===== src/rtl/softsign_divider_if.sv =====
// Handshake bundle between the denominator stage and the softsign divider.
// The upstream side drives X/denom/start; the divider drives the result side.
interface softsign_divider_if;
  logic [31:0] X;
  logic [31:0] denom;
  logic        start;
  logic [31:0] Y;
  logic        done;
  logic        busy;
  logic        err;

  modport master (output X, denom, start, input  Y, done, busy, err);
  modport slave  (input  X, denom, start, output Y, done, busy, err);
endinterface


===== src/rtl/softsign_divider.sv =====
// Softsign activation Y = X/(1+|X|) via a sequential restoring divider,
// one quotient bit per clock; result is signed Q(31-FRAC_BITS).FRAC_BITS.
module softsign_divider #(
  parameter int FRAC_BITS = 16
) (
  input  logic              CLOCK,
  input  logic              reset,
  softsign_divider_if.slave bus
);

  localparam int CW = $clog2(FRAC_BITS + 1);

  typedef enum logic [1:0] {IDLE, DIV, FIN} state_t;

  // Only the low 32 remainder bits feed the next shift, so bit 32 of the
  // nominal 33-bit remainder is never stored.
  typedef struct packed {
    logic                 sign;
    logic [31:0]          div;
    logic [31:0]          rem;
    logic [FRAC_BITS-1:0] q;
    logic [CW-1:0]        cnt;
  } dp_t;

  state_t      st, st_n;
  dp_t         dp, dp_n;
  logic [31:0] y_q, y_n;
  logic        done_q, done_n;
  logic        busy_q, busy_n;
  logic        err_q, err_n;

  logic [32:0]          t;
  logic [31:0]          diff;
  logic                 ge;
  logic [FRAC_BITS:0]   qs;
  logic [31:0]          mag;
  logic [31:0]          m;

  always_ff @(posedge CLOCK or negedge reset) begin
    if (!reset) begin
      st     <= IDLE;
      dp     <= '0;
      y_q    <= '0;
      done_q <= 1'b0;
      busy_q <= 1'b0;
      err_q  <= 1'b0;
    end else begin
      st     <= st_n;
      dp     <= dp_n;
      y_q    <= y_n;
      done_q <= done_n;
      busy_q <= busy_n;
      err_q  <= err_n;
    end
  end

  always_comb begin
    st_n   = st;
    dp_n   = dp;
    y_n    = y_q;
    done_n = 1'b0;
    busy_n = busy_q;
    err_n  = err_q;

    t    = {dp.rem, 1'b0};
    ge   = (t >= {1'b0, dp.div});
    // Low 32 bits of t-div are exact whenever ge holds for consistent inputs.
    diff = t[31:0] - dp.div;
    qs   = {dp.q, ge};
    mag  = bus.X[31] ? (~bus.X + 32'd1) : bus.X;
    m    = err_q ? {{(32-FRAC_BITS){1'b0}}, {FRAC_BITS{1'b1}}}
                 : {{(32-FRAC_BITS){1'b0}}, dp.q};

    case (st)
      IDLE: begin
        if (bus.start) begin
          dp_n.sign = bus.X[31];
          dp_n.div  = bus.denom;
          dp_n.rem  = mag;
          dp_n.q    = '0;
          dp_n.cnt  = CW'(FRAC_BITS);
          busy_n    = 1'b1;
          err_n     = (bus.denom == 32'd0);
          st_n      = DIV;
        end
      end
      DIV: begin
        dp_n.rem = ge ? diff : t[31:0];
        dp_n.q   = qs[FRAC_BITS-1:0];
        dp_n.cnt = dp.cnt - CW'(1);
        if (dp.cnt == CW'(1))
          st_n = FIN;
      end
      FIN: begin
        // m is zero when X is zero, so negation never yields -0.
        y_n    = dp.sign ? (~m + 32'd1) : m;
        done_n = 1'b1;
        busy_n = 1'b0;
        st_n   = IDLE;
      end
      default: st_n = IDLE;
    endcase
  end

  assign bus.Y    = y_q;
  assign bus.done = done_q;
  assign bus.busy = busy_q;
  assign bus.err  = err_q;

endmodule


===== src/flat_wrapper.sv =====
// flat-port wrapper written by rule: the top's interface ports become plain ports
module softsign_divider_flat 
#(
  parameter int FRAC_BITS = 16
)
  (CLOCK, reset, bus_X, bus_denom, bus_start, bus_Y, bus_done, bus_busy, bus_err);
  softsign_divider_if bus_i ();
  input  logic CLOCK;
  input  logic reset;
  input wire logic [$bits(bus_i.X)-1:0] bus_X;
  input wire logic [$bits(bus_i.denom)-1:0] bus_denom;
  input wire logic [$bits(bus_i.start)-1:0] bus_start;
  output wire logic [$bits(bus_i.Y)-1:0] bus_Y;
  output wire logic [$bits(bus_i.done)-1:0] bus_done;
  output wire logic [$bits(bus_i.busy)-1:0] bus_busy;
  output wire logic [$bits(bus_i.err)-1:0] bus_err;
  assign bus_i.X = bus_X;
  assign bus_i.denom = bus_denom;
  assign bus_i.start = bus_start;
  assign bus_Y = bus_i.Y;
  assign bus_done = bus_i.done;
  assign bus_busy = bus_i.busy;
  assign bus_err = bus_i.err;
  softsign_divider #(.FRAC_BITS(FRAC_BITS)) u_core (.CLOCK(CLOCK), .reset(reset), .bus(bus_i));
endmodule

===== config.mk =====
export PLATFORM = ihp-sg13g2
export DESIGN_NAME = softsign_divider_flat
export DESIGN_NICKNAME = d
export VERILOG_FILES = /design/src/rtl/softsign_divider_if.sv /design/src/rtl/softsign_divider.sv /design/src/flat_wrapper.sv
export SDC_FILE = /design/constraint.sdc
export NUM_CORES = 1
export LEC_CHECK = 0
export ABC_CLOCK_PERIOD_IN_PS = 2350
export BUFFER_PORTS_ARGS = -buffer_cell sg13g2_buf_2
export CAP_MARGIN = 20
export CORE_UTILIZATION = 55
export DETAILED_ROUTE_END_ITERATION = 8
export HOLD_SLACK_MARGIN = 0.15
export PLACE_DENSITY_LB_ADDON = 0.08
export RECOVER_POWER = 25
export SYNTH_ARGS = -nofsm -noshare
export SYNTH_HDL_FRONTEND = slang
export SYNTH_SLANG_ARGS = --single-unit

===== constraint.sdc =====
create_clock -name CLOCK -period 2.35 [get_ports CLOCK]
set_input_delay 0.235 -clock CLOCK [delete_from_list [all_inputs] [get_ports CLOCK]]
set_output_delay 0.235 -clock CLOCK [all_outputs]
set_load 0.02 [all_outputs]

Yosys cells after proc, flatten, opt, wreduce, memory -nomap -nowiden

Cells that the tools add are included.
W data, S select, Z words.

Register bits: 123
Output and inout bits: 35
Word-level logic and storage cells: 42

Add/sub/neg operators: 4
$lt $le $gt $ge: 1
Equality and inequality tests: 5
Mux-type cells: 12
Bitwise logic cells: 2
Reductions and logical operators: 8

Operator list:

| kind                    | number |
|---|---|
| $pmux W53 S2            | 1 |
| $mux W32                | 3 |
| $add A32 B1 Y32 const B | 2 |
| $not A32 Y32            | 2 |
| $mux W53                | 1 |
| $ge A33 B32 Y1          | 1 |
| $logic_not A32 Y1       | 1 |
| $sub A32 B32 Y32        | 1 |
| $mux W16                | 1 |
| $reduce_and A2 Y1       | 4 |
| $eq A5 B1 Y1 const B    | 1 |
| $sub A5 B1 Y5 const B   | 1 |
| $mux W2                 | 2 |
| $pmux W2 S2             | 1 |
| $reduce_bool A2 Y1      | 2 |
| $eq A2 B1 Y1 const B    | 1 |
| $eq A2 B2 Y1 const B    | 1 |
| $logic_not A2 Y1        | 1 |
| $mux W1                 | 2 |
| $ne A2 B1 Y1 const B    | 1 |
| $ne A2 B2 Y1 const B    | 1 |
| $pmux W1 S2             | 1 |

Logic depth before layout (Yosys ltp)

Gate-level depths: netlist of run 1.

Depth in word-level cells: 5
Depth in mapped cells: 15
Gate-level depth less buffers: 11

Worst setup path before layout of run 1

Ideal clock, no wire load.

Path kind: input port to flip-flop
From: input bus_X[1]
To: register u_core.dp[51] in the netlist's numbering
Data arrival time: 1816 ps
Slack: 396 ps
Cell stages on the path: 13
Path buffers: 2
Cell sequence: or4_1 -> buf_2 -> or4_1 -> nor4_2 -> nand3_1 -> buf_2 -> or4_1 -> o21ai_1 -> xor2_1 -> nor2_1 -> nor4_2 -> mux2_1 -> a221oi_1

Longest elaborated chain between the ends: 5

RTL lines:

| element              | line                   | RTL |
|---|---|---|
| from (decl)          | flat_wrapper.sv:10     | `input wire logic [$bits(bus_i.X)-1:0] bus_X;` |
| $not A32 Y32         | softsign_divider.sv:70 | `mag = bus.X[31] ? (~bus.X + 32'd1) : bus.X;` |
| $add A32 B1 Y32      | softsign_divider.sv:70 |  |
| $mux W32             | softsign_divider.sv:70 |  |
| $mux W53             | softsign_divider.sv:76 | `if (bus.start) begin` |
| $pmux W53 S2         | softsign_divider.sv:74 | `case (st)` |
| to (signal assigned) | softsign_divider.sv:49 | `dp <= dp_n;` |
| to (decl)            | softsign_divider.sv:26 | `dp_t dp, dp_n;` |

Every way passes these cells. The select of a mux whose other input is x is not followed.
A chain may end at the register's enable or synchronous reset.

Final worst setup path of run 1

From: input bus_X[0]
To: register u_core.dp[52] in the netlist's numbering

Same word-level chain as after synthesis.

==> results of run 1 <==
[worst max-delay path by stage]
stage	slack (ns)	to	depth (start not counted)
6_report	0.09	u_core.dp[52]	13
4_1_cts	0.05	u_core.dp[51]	13
3_5_place_dp	0.11	u_core.dp[52]	12
2_1_floorplan	0.40	u_core.dp[51]	13
5_1_grt	-0.02	u_core.dp[41]	14
3_3_place_gp	0.15	u_core.dp[32]	14
[synth_stat cells, types with 5 or more instances]
master           count
sg13g2_buf_8         5
sg13g2_buf_2        18
sg13g2_a21oi_1      45
sg13g2_nor2b_1      49
sg13g2_xor2_1       24
sg13g2_nor4_2        5
sg13g2_a22oi_1      41
sg13g2_dfrbpq_1    108
sg13g2_and2_1       12
sg13g2_or3_1        10
sg13g2_nand2b_1     49
sg13g2_o21ai_1     116
sg13g2_nand3b_1      8
sg13g2_a221oi_1     25
sg13g2_nand4_1      17
sg13g2_mux2_1       26
sg13g2_a21o_1       17
sg13g2_nor4_1       20
sg13g2_inv_1        52
sg13g2_xnor2_1      73
sg13g2_buf_1        82
sg13g2_or2_1        11
sg13g2_or4_1         5
sg13g2_nand3_1      26
sg13g2_nor3_1       40
sg13g2_nand2_1      90
sg13g2_nor2_1       88
sg13g2_buf_4         8
[placed cells by master (no fill, tap or decap), types with 2 or more instances in the layout]
cell type | Yosys | layout
sg13g2_and4_1 | 3 | 3
sg13g2_buf_2 | 18 | 107
sg13g2_nor2b_1 | 49 | 49
sg13g2_nor3_1 | 40 | 40
sg13g2_a22oi_1 | 41 | 41
sg13g2_nand2b_1 | 49 | 49
sg13g2_nand3b_1 | 8 | 8
sg13g2_nand3_1 | 26 | 26
sg13g2_xnor2_1 | 73 | 73
sg13g2_dlygate4sd3_1 | 0 | 33
sg13g2_inv_1 | 52 | 56
sg13g2_nor4_2 | 5 | 5
sg13g2_a21oi_1 | 45 | 45
sg13g2_or3_1 | 10 | 9
sg13g2_buf_16 | 1 | 16
sg13g2_buf_1 | 82 | 104
sg13g2_dfrbpq_1 | 108 | 108
sg13g2_o21ai_1 | 116 | 116
sg13g2_nor2_1 | 88 | 87
sg13g2_or4_1 | 5 | 5
sg13g2_or2_1 | 11 | 11
sg13g2_a21o_1 | 17 | 17
sg13g2_nor4_1 | 20 | 20
sg13g2_nand2_1 | 90 | 90
sg13g2_a221oi_1 | 25 | 25
sg13g2_and2_1 | 12 | 12
sg13g2_xor2_1 | 24 | 24
sg13g2_nand4_1 | 17 | 17
sg13g2_and3_1 | 4 | 4
sg13g2_mux2_1 | 26 | 26
sg13g2_a21oi_2 | 2 | 2
sg13g2_nor3_2 | 4 | 4
sg13g2_buf_8 | 5 | 4
[metrics by stage]
stage	area (um2)	hold slack, ns
floorplan	15000	0.268
detailed placement	15700	0.276
finish	17100	0.177
CTS	17000	0.159
global route	17100	0.173
global placement	15700	0.271
[area by class of cell]
type | instances | share of cell area [%]
multi-input cells | 812 | 49.1
repair buffers | 248 | 13.8
flip-flops and latches | 108 | 31.0
clock buffers | 17 | 4.39
clock inverters | 4 | 0.127
inverters | 52 | 1.66
[kinds of logic after synthesis]
logic type / share of synthesized area, %
AOI/OAI and AO/OA: 16.8
xor gates and xnor gates: 9.39
buffers and inverters: 8.81
DFF: 35.3
muxes: 3.15
and+or+nand+nor: 26.6
[routing by layer]
metal	GRT usage (%)	routed length (um)	up-vias
Metal5	0	0	-
Metal4	0.255	1260	0
Metal3	17.6	14900	201
Metal2	26.8	16600	3637
Metal1	-	-	4096
[flip-flops by register name, summed over array words and instances (netlist names)]
name and cells:
u_core.st 2, u_core.bus.done 1, u_core.bus.busy 1, u_core.bus.err 1
u_core.dp 86, u_core.bus.Y 17
[critical path, stage by stage]
cell and delay (ns):
sg13g2_dlygate4sd3_1 0.36, sg13g2_buf_2 0.09, sg13g2_or4_1 0.23, sg13g2_or4_1 0.27, sg13g2_nor4_2 0.22, sg13g2_nand3_1 0.18
sg13g2_or4_1 0.22, sg13g2_nor2_1 0.07, sg13g2_nand4_1 0.14, sg13g2_a21oi_2 0.13, sg13g2_nor4_1 0.07, sg13g2_mux2_1 0.13
sg13g2_nor3_2 0.08
[report_power, final]
group	internal, mW	total, mW	switching (mW)
Sequential	3.79	4.45	0.660
Combinational	2.78	6.02	3.23
Clock	1.03	1.57	0.545
Total	7.60	12.0	4.44
[repair_timing]
action	in CTS	in global routing
resized for setup	0	2
setup buffers	0	12
hold buffers	33	0
setup endpoints to repair	0	26
endpoints found under the hold margin	33	0
==> metrics.log, run 1 <==
[metrics] status: finished with violations
[metrics] violations in the final reports: max-fanout violations
[metrics] layout cell share with drive strength beyond 1: 11.5%
[metrics] shortest clock period the worst path allows after layout: 2.26 ns
[metrics] initial antenna violation count: 0
[metrics] Worst Path Class, Setup: in2reg
[metrics] largest net degree at the start of global routing: 17
[metrics] initial DRC count: about 530
[metrics] final cell count without fillers: 1241
[metrics] fillcell total: between 1000 and 1500
[metrics] average wire per standard cell: ~26 um
[metrics] largest area contributor in the synthesized netlist: sg13g2_dfrbpq_1
[metrics] GRT Total Usage: 11.0%
[metrics] total power after layout: 12.0 mW
[metrics] r2r startpoint: u_core.dp[53]
[metrics] average cell area after synthesis: approximately 14 um2
[metrics] global route total overflow: 0
[metrics] worst slack at placement: between 0.1 and 0.15 ns
[metrics] root buffer cell: sg13g2_buf_8
[metrics] number of tap instances: 0
[metrics] Std-Cell Rows: 43
[metrics] Placer Congestion: 0.492
[metrics] number of synthesized register bits: 108
[metrics] number of nets in the finished design: 1306
[metrics] TritonCTS clock tree: built
[metrics] sequential share of the synthesized area: 35.3%
[metrics] area of the die: 0.0400 mm2
[metrics] Top FF cell, synth: sg13g2_dfrbpq_1
[metrics] final max-slew violation count: 0
[metrics] clock latency on the worst-skew pair: about 0.30 ns
[metrics] first-pass GRT wire length: 50900 um
[metrics] first-pass iteration count of the detailed router: 4
[metrics] final hold violation count: 0
[metrics] power density of the placed cells: 705 mW/mm2
[metrics] y dimension of the die: 200 um
[metrics] routed vias: 7934
[metrics] post-synth net total: approximately 1200
[metrics] PnR worst setup slack: 0.0889 ns
[metrics] number of antenna-violating nets in the routed design: 0
[metrics] highest fanout seen on the critical path: 4
[metrics] total length of routed wires: 32800 um
[metrics] total clock sinks: 108
[metrics] worst reg2reg path depth: 14
[metrics] Crit path required time: approximately 2.5 ns
[metrics] YS warnings: 1
[metrics] width of the die: 200 um
[metrics] initial cell density of the core: 56.0%
[metrics] final sum of negative setup slack: 0 ns
[metrics] synthesized instance count: 1086
[metrics] Worst Max-Slew Pin Slew: 0.403 ns
[metrics] Final Core Density: 63.8%
[metrics] sequential cell area: 0.00529 mm2
[metrics] Worst-path clk slew: 0.03 ns
[metrics] crit share post-route: between 90 and 100%
[metrics] final setup violating endpoints: 0
[metrics] number of instances in the placed design: 1175
[metrics] endpoint of the lowest-slack register-to-register path: u_core.dp[41]
[metrics] worst max-slew margin expressed relative to the limit: between 80% and 90%
[metrics] Peak supply drop: a little over 8000 uV
[metrics] max-cap violation count: 0
[metrics] register-to-register setup slack: ~0.089 ns
[metrics] I/O pin count: approximately 100
[metrics] cell area after synthesis: 0.0150 mm2
[metrics] hold endpoint: u_core.dp[40]
[metrics] Worst setup SP type: primary input
[metrics] leakage: about 700 nW
[metrics] endpoint type of the worst setup path: flop
[metrics] worst hold start: bus_X[19]
[metrics] total area of multi-input combinational cells: 0.00839 mm2
[metrics] Port-buffer cells: 101
[metrics] clock tree skew after final layout: a little under 0.006 ns
[metrics] number of max-fanout violations in the final report: 1
[metrics] number of global-route vias before repair: 7784
[metrics] DRC violation count after routing: 0
[metrics] count of cells along the worst hold path: 3
[metrics] maximum count of clock buffers along a single path: 2
[metrics] library cells used by synthesis: 35
[metrics] DR vias/cell: ~6.4
[metrics] Hold Path Class: in2reg
[metrics] upper clock frequency limit: 442 MHz
[metrics] Synth area leaders: sg13g2_dfrbpq_1, sg13g2_xnor2_1, sg13g2_o21ai_1
[metrics] data arrival time of the critical path: around 2.4 ns
[metrics] signed area change from the synthesized netlist to the final layout: 13.9%
[metrics] area of the core: roughly 0.027 mm2
[metrics] Setup crit start: bus_X[0]
[metrics] count of inserted antenna diode cells: 0
[metrics] HPWL Detailed: 25900 um
[metrics] depth of the CTS H-tree: 4
[metrics] clock buffer count from CTS: 17
[metrics] area share of the leading cell type in the synthesized netlist: roughly a third
(Power assumes the default switching activity.)
==> inputs of run 2 (changes only) <==
Settings changed: ABC_AREA from default to 1.
==> metrics.log, run 2 <==
[metrics] area share of the leading cell type in the synthesized netlist: 39.6% (+4.3 points)
[metrics] total clock sinks: 108 (unchanged)
[metrics] most frequent cells after synthesis: sg13g2_nand2_1, sg13g2_nor2_1, sg13g2_inv_1
[metrics] depth of the CTS H-tree: 4 (unchanged)
[metrics] count of cells along the worst hold path: 3 (unchanged)
[metrics] Largest Register: u_core.dp
[metrics] logic gate share of total power: 48.2% (-1.8 points)
[metrics] Hold Path Class: in2reg
[metrics] average cell area after synthesis: 12.6 um2 (-8.5%)
[metrics] Top FF cell, synth: sg13g2_dfrbpq_1
[metrics] total area of multi-input combinational cells: 0.00683 mm2 (-19%)
[metrics] most frequent standard cell in the layout excluding fill and tap cells: sg13g2_nand2_1
[metrics] Worst path slowest cell: sg13g2_dfrbpq_2
[metrics] Std-Cell Rows: 40 (-7.0%)
[metrics] violations in the final reports: max-fanout violations
[metrics] Port-buffer cells: 101 (unchanged)
[metrics] final cell count without fillers: 1255 (+1.1%)
[metrics] power density of the placed cells: 692 mW/mm2 (-1.8%)
[metrics] number of flip-flops in the largest register: 86 (unchanged)
[metrics] DR vias/cell: 5.82 (-9.0%)
[metrics] routed vias: 7300 (-8.0%)
[metrics] Critical Path Max Stage Delay: 0.20 ns (-0.16 ns)
[metrics] Buf+Inv Stages, Crit Path: 0 (-2)
[metrics] shortest clock period the worst path allows after layout: 2.08 ns (-0.176 ns)
[metrics] largest family of logic cells by synthesized area: simple AND/OR/NAND/NOR gates
[metrics] dominant delay contributor by cell family on the critical path: simple AND/OR/NAND/NOR gates
[metrics] sequential share of the synthesized area: 39.6% (+4.3 points)
[metrics] switching portion of total power: 37.6% (+0.75 points)
[metrics] post-synth net total: 1126 (-2.3%)
[metrics] initial cell density of the core: 56.9% (+0.85 points)
[metrics] upper clock frequency limit: 480 MHz (+8.5%)
[metrics] library cells used by synthesis: 36 (+2.9%)
[metrics] area of the core: 0.0235 mm2 (-12%)
[metrics] DRC violation count after routing: 0 (unchanged)
[metrics] largest area contributor in the synthesized netlist: sg13g2_dfrbpq_1
[metrics] Crit path required time: 2.53 ns (about the same)
[metrics] routed length on Metal3: 14200 um (-5.0%)
[metrics] I/O pin count: 102 (unchanged)
[metrics] highest-count cells in the layout ignoring fill and taps: sg13g2_nand2_1, sg13g2_nor2_1, sg13g2_inv_1, sg13g2_a21oi_1, sg13g2_buf_2
[metrics] final setup violating endpoints: 0 (unchanged)
[metrics] Worst Path Class, Setup: reg2reg
[metrics] initial antenna violation count: 0 (unchanged)
[metrics] TritonCTS clock tree: built
[metrics] fillcell total: 1222 (-14%)
[metrics] number of global-route vias before repair: 7489 (-3.8%)
[metrics] total internal power: 6.87 mW (-9.6%)
[metrics] status: finished with violations
[metrics] y dimension of the die: 191 um (-4.6%)
[metrics] number of instances in the placed design: 1197 (+1.9%)
[metrics] area of the die: 0.0365 mm2 (-9.0%)
[metrics] Final Instance Area: 0.0159 mm2 (-6.8%)
[metrics] number of synthesized register bits: 108 (unchanged)
[metrics] crit share post-route: 88.7% (-7.5 points)
[metrics] fraction of the mapped netlist area in compound gates: 17.2% (+0.39 points)
[metrics] routed wl Metal4: 1340 um (+6.4%)
[metrics] data arrival time of the critical path: 2.26 ns (-0.18 ns)
[metrics] cell area after synthesis: 0.0134 mm2 (-11%)
[metrics] Levels on crit path: 24 (+11)
[metrics] sequential cell area: 0.00529 mm2 (about the same)
[metrics] share of the synthesized netlist area taken by xor and xnor gates: 6.29% (-3.1 points)
[metrics] Synth area leaders: sg13g2_dfrbpq_1, sg13g2_nand2_1, sg13g2_nor2_1
[metrics] clock buffer count from CTS: 17 (unchanged)
[metrics] number of nets in the finished design: 1320 (+1.1%)
[metrics] number of max-fanout violations in the final report: 1 (unchanged)
[metrics] final hold violation count: 0 (unchanged)
[metrics] Placer Congestion: 0.534 (+8.4%)
[metrics] standard cell area after detailed placement: 0.0146 mm2 (-7.1%)
[metrics] total length of routed wires: 29500 um (-10%)
[metrics] share of cell area taken by muxes after synthesis: 1.90% (-1.2 points)
[metrics] chain of cells forming the critical path: xnor2_1 -> nand2_1 -> nand2b_1 -> nand2_1 -> nand2_1 -> nand2_2 -> o21ai_1 -> nand2_1 -> nand2_2 -> nand2_1 -> nand2_1 -> nand2_1 -> nand2_2 -> nand2_1 -> nand2_1 -> nand2_1 -> nand2_1 -> nand2_1 -> nand2b_2 -> nand2_1 -> nand3_1 -> nand2_1 -> o21ai_1 -> nand2_2
[metrics] worst max-slew margin expressed relative to the limit: 82.4% (-1.5 points)
[metrics] final max-slew violation count: 0 (unchanged)
[metrics] endpoint type of the worst setup path: flop
[metrics] first-pass GRT wire length: 46600 um (-8.5%)
[metrics] clock tree skew after final layout: 0.0139 ns (+0.00790 ns)
[metrics] width of the die: 191 um (-4.6%)
[metrics] Peak supply drop: 29700 uV (+260%)
[metrics] max-cap violation count: 0 (unchanged)
[metrics] largest net degree at the start of global routing: 17 (unchanged)
[metrics] count of inserted antenna diode cells: 0 (unchanged)
[metrics] HPWL Detailed: 23500 um (-9.3%)
[metrics] most frequent cell after synthesis: sg13g2_nand2_1
[metrics] Metal2 wire length: 14000 um (-16%)
[metrics] register-to-register setup slack: 0.27 ns (+0.18 ns)
[metrics] first-pass iteration count of the detailed router: 4 (unchanged)
[metrics] layout cell share with drive strength beyond 1: 12.1% (+0.59 points)
[metrics] number of antenna-violating nets in the routed design: 0 (unchanged)
[metrics] Worst Max-Slew Pin Slew: 0.440 ns (+0.0369 ns)
[metrics] leakage: 567 nW (-20%)
[metrics] Switch Pwr: 4.15 mW (-6.6%)
[metrics] number of tap instances: 0 (unchanged)
[metrics] clock latency on the worst-skew pair: 0.31 ns (about the same)
[metrics] cell type with the highest occurrence count on the critical path: sg13g2_nand2_1
[metrics] worst reg2reg path depth: 24 (+10)
[metrics] average wire per standard cell: 23.5 um (-11%)
[metrics] synthesized instance count: 1059 (-2.5%)
[metrics] global route total overflow: 0 (unchanged)
[metrics] Worst setup SP type: flop
[metrics] sequential power share: 37.5% (+0.5 points)
[metrics] Worst-path clk slew: 0.03 ns (about the same)
[metrics] signed area change from the synthesized netlist to the final layout: 19.0%
[metrics] GRT Total Usage: 11.0% (+0.084 points)
[metrics] basic-gate share of the synthesized area counting and, or, nand and nor cells: 25.6% (-1.0 points)
[metrics] initial DRC count: 320 (-40%)
[metrics] maximum count of clock buffers along a single path: 2 (unchanged)
[metrics] highest fanout seen on the critical path: 4 (unchanged)
[metrics] clock network fraction of total power: 14.3% (+1.3 points)
[metrics] root buffer cell: sg13g2_buf_8
[metrics] YS warnings: 1 (unchanged)
[run 2: cell types whose count changed after synthesis, moves of 30 or more]
cell / previous run / this run
sg13g2_nor3_1: 40 / 10
sg13g2_nand2_1: 90 / 166
sg13g2_nand2b_1: 49 / 13
sg13g2_nor2_1: 88 / 152
sg13g2_buf_1: 82 / 50
sg13g2_a21oi_1: 45 / 120
sg13g2_nor2b_1: 49 / 11
sg13g2_inv_1: 52 / 145
[run 2: stage by stage]
stage / TNS (ns) / utilization (%) / hold slack, ns / total power [mW] / setup slack, ns
finish: 0 / 67.7 / 0.194 / 11.0 / 0.265
floorplan: 0 / - / 0.268 / 7.83 / 0.196
CTS: 0 / 67.4 / 0.176 / 10.9 / 0.159
global route: -0.0180 / 67.7 / 0.194 / 11.8 / -0.0125
detailed placement: 0 / 61.9 / 0.278 / 9.31 / 0.0399
global placement: 0 / 61.9 / 0.271 / 9.23 / 0.0977
[run 2: metal layers]
layer | GRT usage (%) | share of wire, %
Metal4 | 0.208 | 4.5
Metal2 | 25.6 | 47
Metal3 | 19.0 | 48
Metal5 | 0 | 0
[run 2: logic make-up (layout without fill, tap and decap cells)]
| group | after synthesis | count (layout) |
|---|---|---|
| xor gates and xnor gates | 58 | 58 |
| muxes | 14 | 14 |
| buffers and inverters | 205 | 401 |
| AOI/OAI and AO/OA | 243 | 243 |
| and+or+nand+nor | 431 | 431 |
| DFF | 108 | 108 |
[run 2: repair_timing]
item	4_1_cts	5_1_grt
hold endpoints to repair	32	0
setup endpoints to repair	0	18
setup buffers	0	5
gates resized for setup	0	11
hold buffers	32	0
[run 2: worst paths after layout]
path / from / endpoint
min: bus_X[0] / u_core.dp[21]
max: u_core.dp[21] / u_core.dp[51]
min in group asynchronous: reset / u_core.dp[22]
max in group asynchronous: reset / u_core.dp[64]
min reg2reg: u_core.dp[7] / u_core.dp[8]
max reg2reg: u_core.dp[21] / u_core.dp[51]
[run 2: layout make-up]
class                   instances  area share (%)
flip-flops and latches        108            33.3
clock inverters                 4           0.137
clock buffers                  17            4.71
multi-input cells             746            42.9
repair buffers                230            13.6
inverters                     150            5.32
[run 2: power by group through the flow]
stage               clock (mW)  combinational [mW]  sequential [mW]
finish                    1.58                5.31             4.13
floorplan                    0                3.71             4.12
CTS                       1.59                5.22             4.13
detailed placement           0                5.16             4.15
global route              1.65                5.99             4.21
global placement             0                5.10             4.14
[run 2: tightest hold or removal path: cells and delay by family]
family	cells	cell delay [ns]
buffers and inverters	1	0.08
AOI/OAI and AO/OA	2	0.12
==> inputs of run 3 (changes only) <==
--- a/config.mk
+++ b/config.mk
@@ -6,8 +6,8 @@
 export NUM_CORES = 1
 export LEC_CHECK = 0
-export ABC_AREA = 1
 export ABC_CLOCK_PERIOD_IN_PS = 2350
 export BUFFER_PORTS_ARGS = -buffer_cell sg13g2_buf_2
 export CAP_MARGIN = 20
+export CORE_MARGIN = 20
 export CORE_UTILIZATION = 55
 export DETAILED_ROUTE_END_ITERATION = 8
==> constraint.sdc (replaced) <==
create_clock -name CLOCK -period 2.35 [get_ports CLOCK]
set_input_delay 0 -clock CLOCK [delete_from_list [all_inputs] [get_ports CLOCK]]
set_output_delay 0 -clock CLOCK [all_outputs]
set_load 0.02 [all_outputs]
==> metrics.log, run 3 (synthesis gave the netlist of run 1 again) <==
[metrics] number of instances in the placed design: 1164 (-2.8%)
[metrics] total clock sinks: 108 (unchanged)
[metrics] RSZ-0062 raised after global routing: false
[metrics] area of the die: 0.0421 mm2 (+15%)
[metrics] number of flip-flops in the largest register: 86 (unchanged)
[metrics] root buffer cell: sg13g2_buf_8
[metrics] number of global-route vias before repair: 8043 (+7.4%)
[metrics] crit share post-route: 95.4% (+6.7 points)
[metrics] Peak supply drop: 19100 uV (-36%)
[metrics] clock buffer count from CTS: 17 (unchanged)
[metrics] final setup violating endpoints: 0 (unchanged)
[metrics] initial DRC count: 483 (+51%)
[metrics] most frequent standard cell in the layout excluding fill and tap cells: sg13g2_o21ai_1
[metrics] largest net degree at the start of global routing: 17 (unchanged)
[metrics] total length of routed wires: 34500 um (+17%)
[metrics] highest fanout seen on the critical path: 4 (unchanged)
[metrics] clock latency on the worst-skew pair: 0.31 ns (about the same)
[metrics] final sum of negative setup slack: 0 ns (unchanged)
[metrics] violations in the final reports: max-fanout violations
[metrics] Hold Path Class: in2reg
[metrics] width of the die: 205 um (+7.4%)
[metrics] number of tap instances: 0 (unchanged)
[metrics] Std-Cell Rows: 42 (+5.0%)
[metrics] Worst Max-Slew Pin Slew: 0.461 ns (+0.0212 ns)
[metrics] upper clock frequency limit: 446 MHz (-7.0%)
[metrics] average wire per standard cell: 27.2 um (+16%)
[metrics] clock tree skew after final layout: 0.0111 ns (-0.00281 ns)
[metrics] y dimension of the die: 205 um (+7.4%)
[metrics] number of nets in the finished design: 1332 (+0.91%)
[metrics] Worst setup SP type: primary input
[metrics] number of max-fanout violations in the final report: 1 (unchanged)
[metrics] highest-count cells in the layout ignoring fill and taps: sg13g2_o21ai_1, sg13g2_buf_1, sg13g2_dfrbpq_1, sg13g2_nand2_1, sg13g2_nor2_1
[metrics] first-pass GRT wire length: 52500 um (+13%)
[metrics] data arrival time of the critical path: 2.42 ns (+0.16 ns)
[metrics] DR vias/cell: 6.39 (+9.8%)
[metrics] initial antenna violation count: 0 (unchanged)
[metrics] GRT Total Usage: 10.7% (-0.32 points)
[metrics] endpoint type of the worst setup path: flop
[metrics] fillcell total: 1333 (+9.1%)
[metrics] count of inserted antenna diode cells: 0 (unchanged)
[metrics] maximum count of clock buffers along a single path: 2 (unchanged)
[metrics] I/O pin count: 102 (unchanged)
[metrics] final cell count without fillers: 1267 (+0.96%)
[metrics] Worst-path clk slew: 0.03 ns (about the same)
[metrics] max-cap violation count: 0 (unchanged)
[metrics] global route total overflow: 0 (unchanged)
[metrics] Worst Path Class, Setup: in2reg
[metrics] first-pass iteration count of the detailed router: 5 (+1)
[metrics] number of antenna-violating nets in the routed design: 0 (unchanged)
[metrics] routed vias: 8094 (+11%)
[metrics] status: finished with violations
[metrics] Crit path required time: 2.53 ns (about the same)
[metrics] TritonCTS clock tree: built
[metrics] final max-slew violation count: 0 (unchanged)
[metrics] HPWL Detailed: 26500 um (+13%)
[metrics] shortest clock period the worst path allows after layout: 2.24 ns (+0.158 ns)
[metrics] initial cell density of the core: 57.4% (+0.48 points)
[metrics] Port-buffer cells: 101 (unchanged)
[metrics] worst max-slew margin expressed relative to the limit: 81.6% (-0.85 points)
[metrics] final hold violation count: 0 (unchanged)
[metrics] Placer Congestion: 0.575 (+7.8%)
[metrics] layout cell share with drive strength beyond 1: 9.47% (-2.6 points)
[metrics] power density of the placed cells: 682 mW/mm2 (-1.5%)
[metrics] signed area change from the synthesized netlist to the final layout: 17.7%
[metrics] leakage: 639 nW (+13%)
[metrics] DRC violation count after routing: 0 (unchanged)
[metrics] depth of the CTS H-tree: 4 (unchanged)
[metrics] Largest Register: u_core.dp
[metrics] area of the core: 0.0261 mm2 (+11%)
run 3: cell types whose count changed in the layout (fill, tap and decap cells not counted), sizes merged, moves of 38 or more:
cell / previous run / this run
inv: 154 / 56
nand2: 169 / 91
a21oi: 121 / 47
nor2: 158 / 88
dlygate4sd3: 32 / 77
nor2b: 11 / 49
run 3: cell type report:
cell class	count	area (um2)	area share, %
Clock inverter	4	21.8	0.123
Inverter	52	283	1.60
Timing Repair Buffer	274	2880	16.3
Multi-Input combinational cell	812	8420	47.7
Clock buffer	17	749	4.25
Sequential cell	108	5290	30.0
run 3: routing by layer:
layer	global-route usage [%]	wire [um]	vias up
Metal5	0	7	-
Metal4	0.431	1600	2
Metal3	17.2	15400	237
Metal2	26.4	17400	3720
Metal1	-	-	4135
run 3: path summary, 6_finish.rpt:
| path | from | to | slack (ns) | depth (start not counted) |
|---|---|---|---|---|
| max in group asynchronous | reset | u_core.dp[57] | 1.15 | 5 |
| min in group asynchronous | reset | u_core.dp[79] | 0.38 | 2 |
| setup reg to reg | u_core.dp[53] | u_core.dp[41] | 0.14 | 13 |
| hold reg to reg | u_core.bus.Y[8] | u_core.bus.Y[8] | 0.28 | 2 |
| setup / recovery | bus_X[1] | u_core.dp[43] | 0.11 | 14 |
| hold / removal | bus_X[13] | u_core.dp[34] | 0.17 | 4 |
run 3: metrics by stage:
step / area, um2 / util (%) / setup WS (ns) / total power, mW / hold WS (ns)
detailed placement: 15600 / 59.6 / 0.107 / 10.2 / 0.169
CTS: 17600 / 67.4 / 0.0641 / 11.9 / 0.151
finish: 17600 / 67.5 / 0.108 / 12.0 / 0.168
global placement: 15600 / 59.6 / 0.214 / 10.1 / 0.167
global route: 17600 / 67.5 / 0.00440 / 12.8 / 0.164
floorplan: 15000 / - / 0.457 / 9.09 / 0.0956
run 3: where the power goes:
group	switching [mW]	total, mW	internal, mW
clock network	0.545	1.57	1.03
logic	3.20	5.95	2.75
registers	0.720	4.51	3.79
total	4.46	12.0	7.56
run 3: worst max-delay path, cell delays in order:
cell and delay [ns]:
sg13g2_dlygate4sd3_1 0.36, sg13g2_buf_2 0.09, sg13g2_or4_1 0.25, sg13g2_or4_1 0.27
sg13g2_nor4_2 0.27, sg13g2_buf_2 0.15, sg13g2_nand2_2 0.09, sg13g2_nor3_2 0.12
sg13g2_nor2b_1 0.16, sg13g2_nand2b_1 0.10, sg13g2_xnor2_1 0.06, sg13g2_dlygate4sd3_1 0.38
sg13g2_a22oi_1 0.08, sg13g2_o21ai_1 0.06
run 3: repair_timing:
item                                   in CTS  in global routing
hold buffers                               78                  0
setup endpoints to repair                   0                 14
resized for setup                           0                 10
setup buffers                               0                  5
endpoints found under the hold margin      73                  0
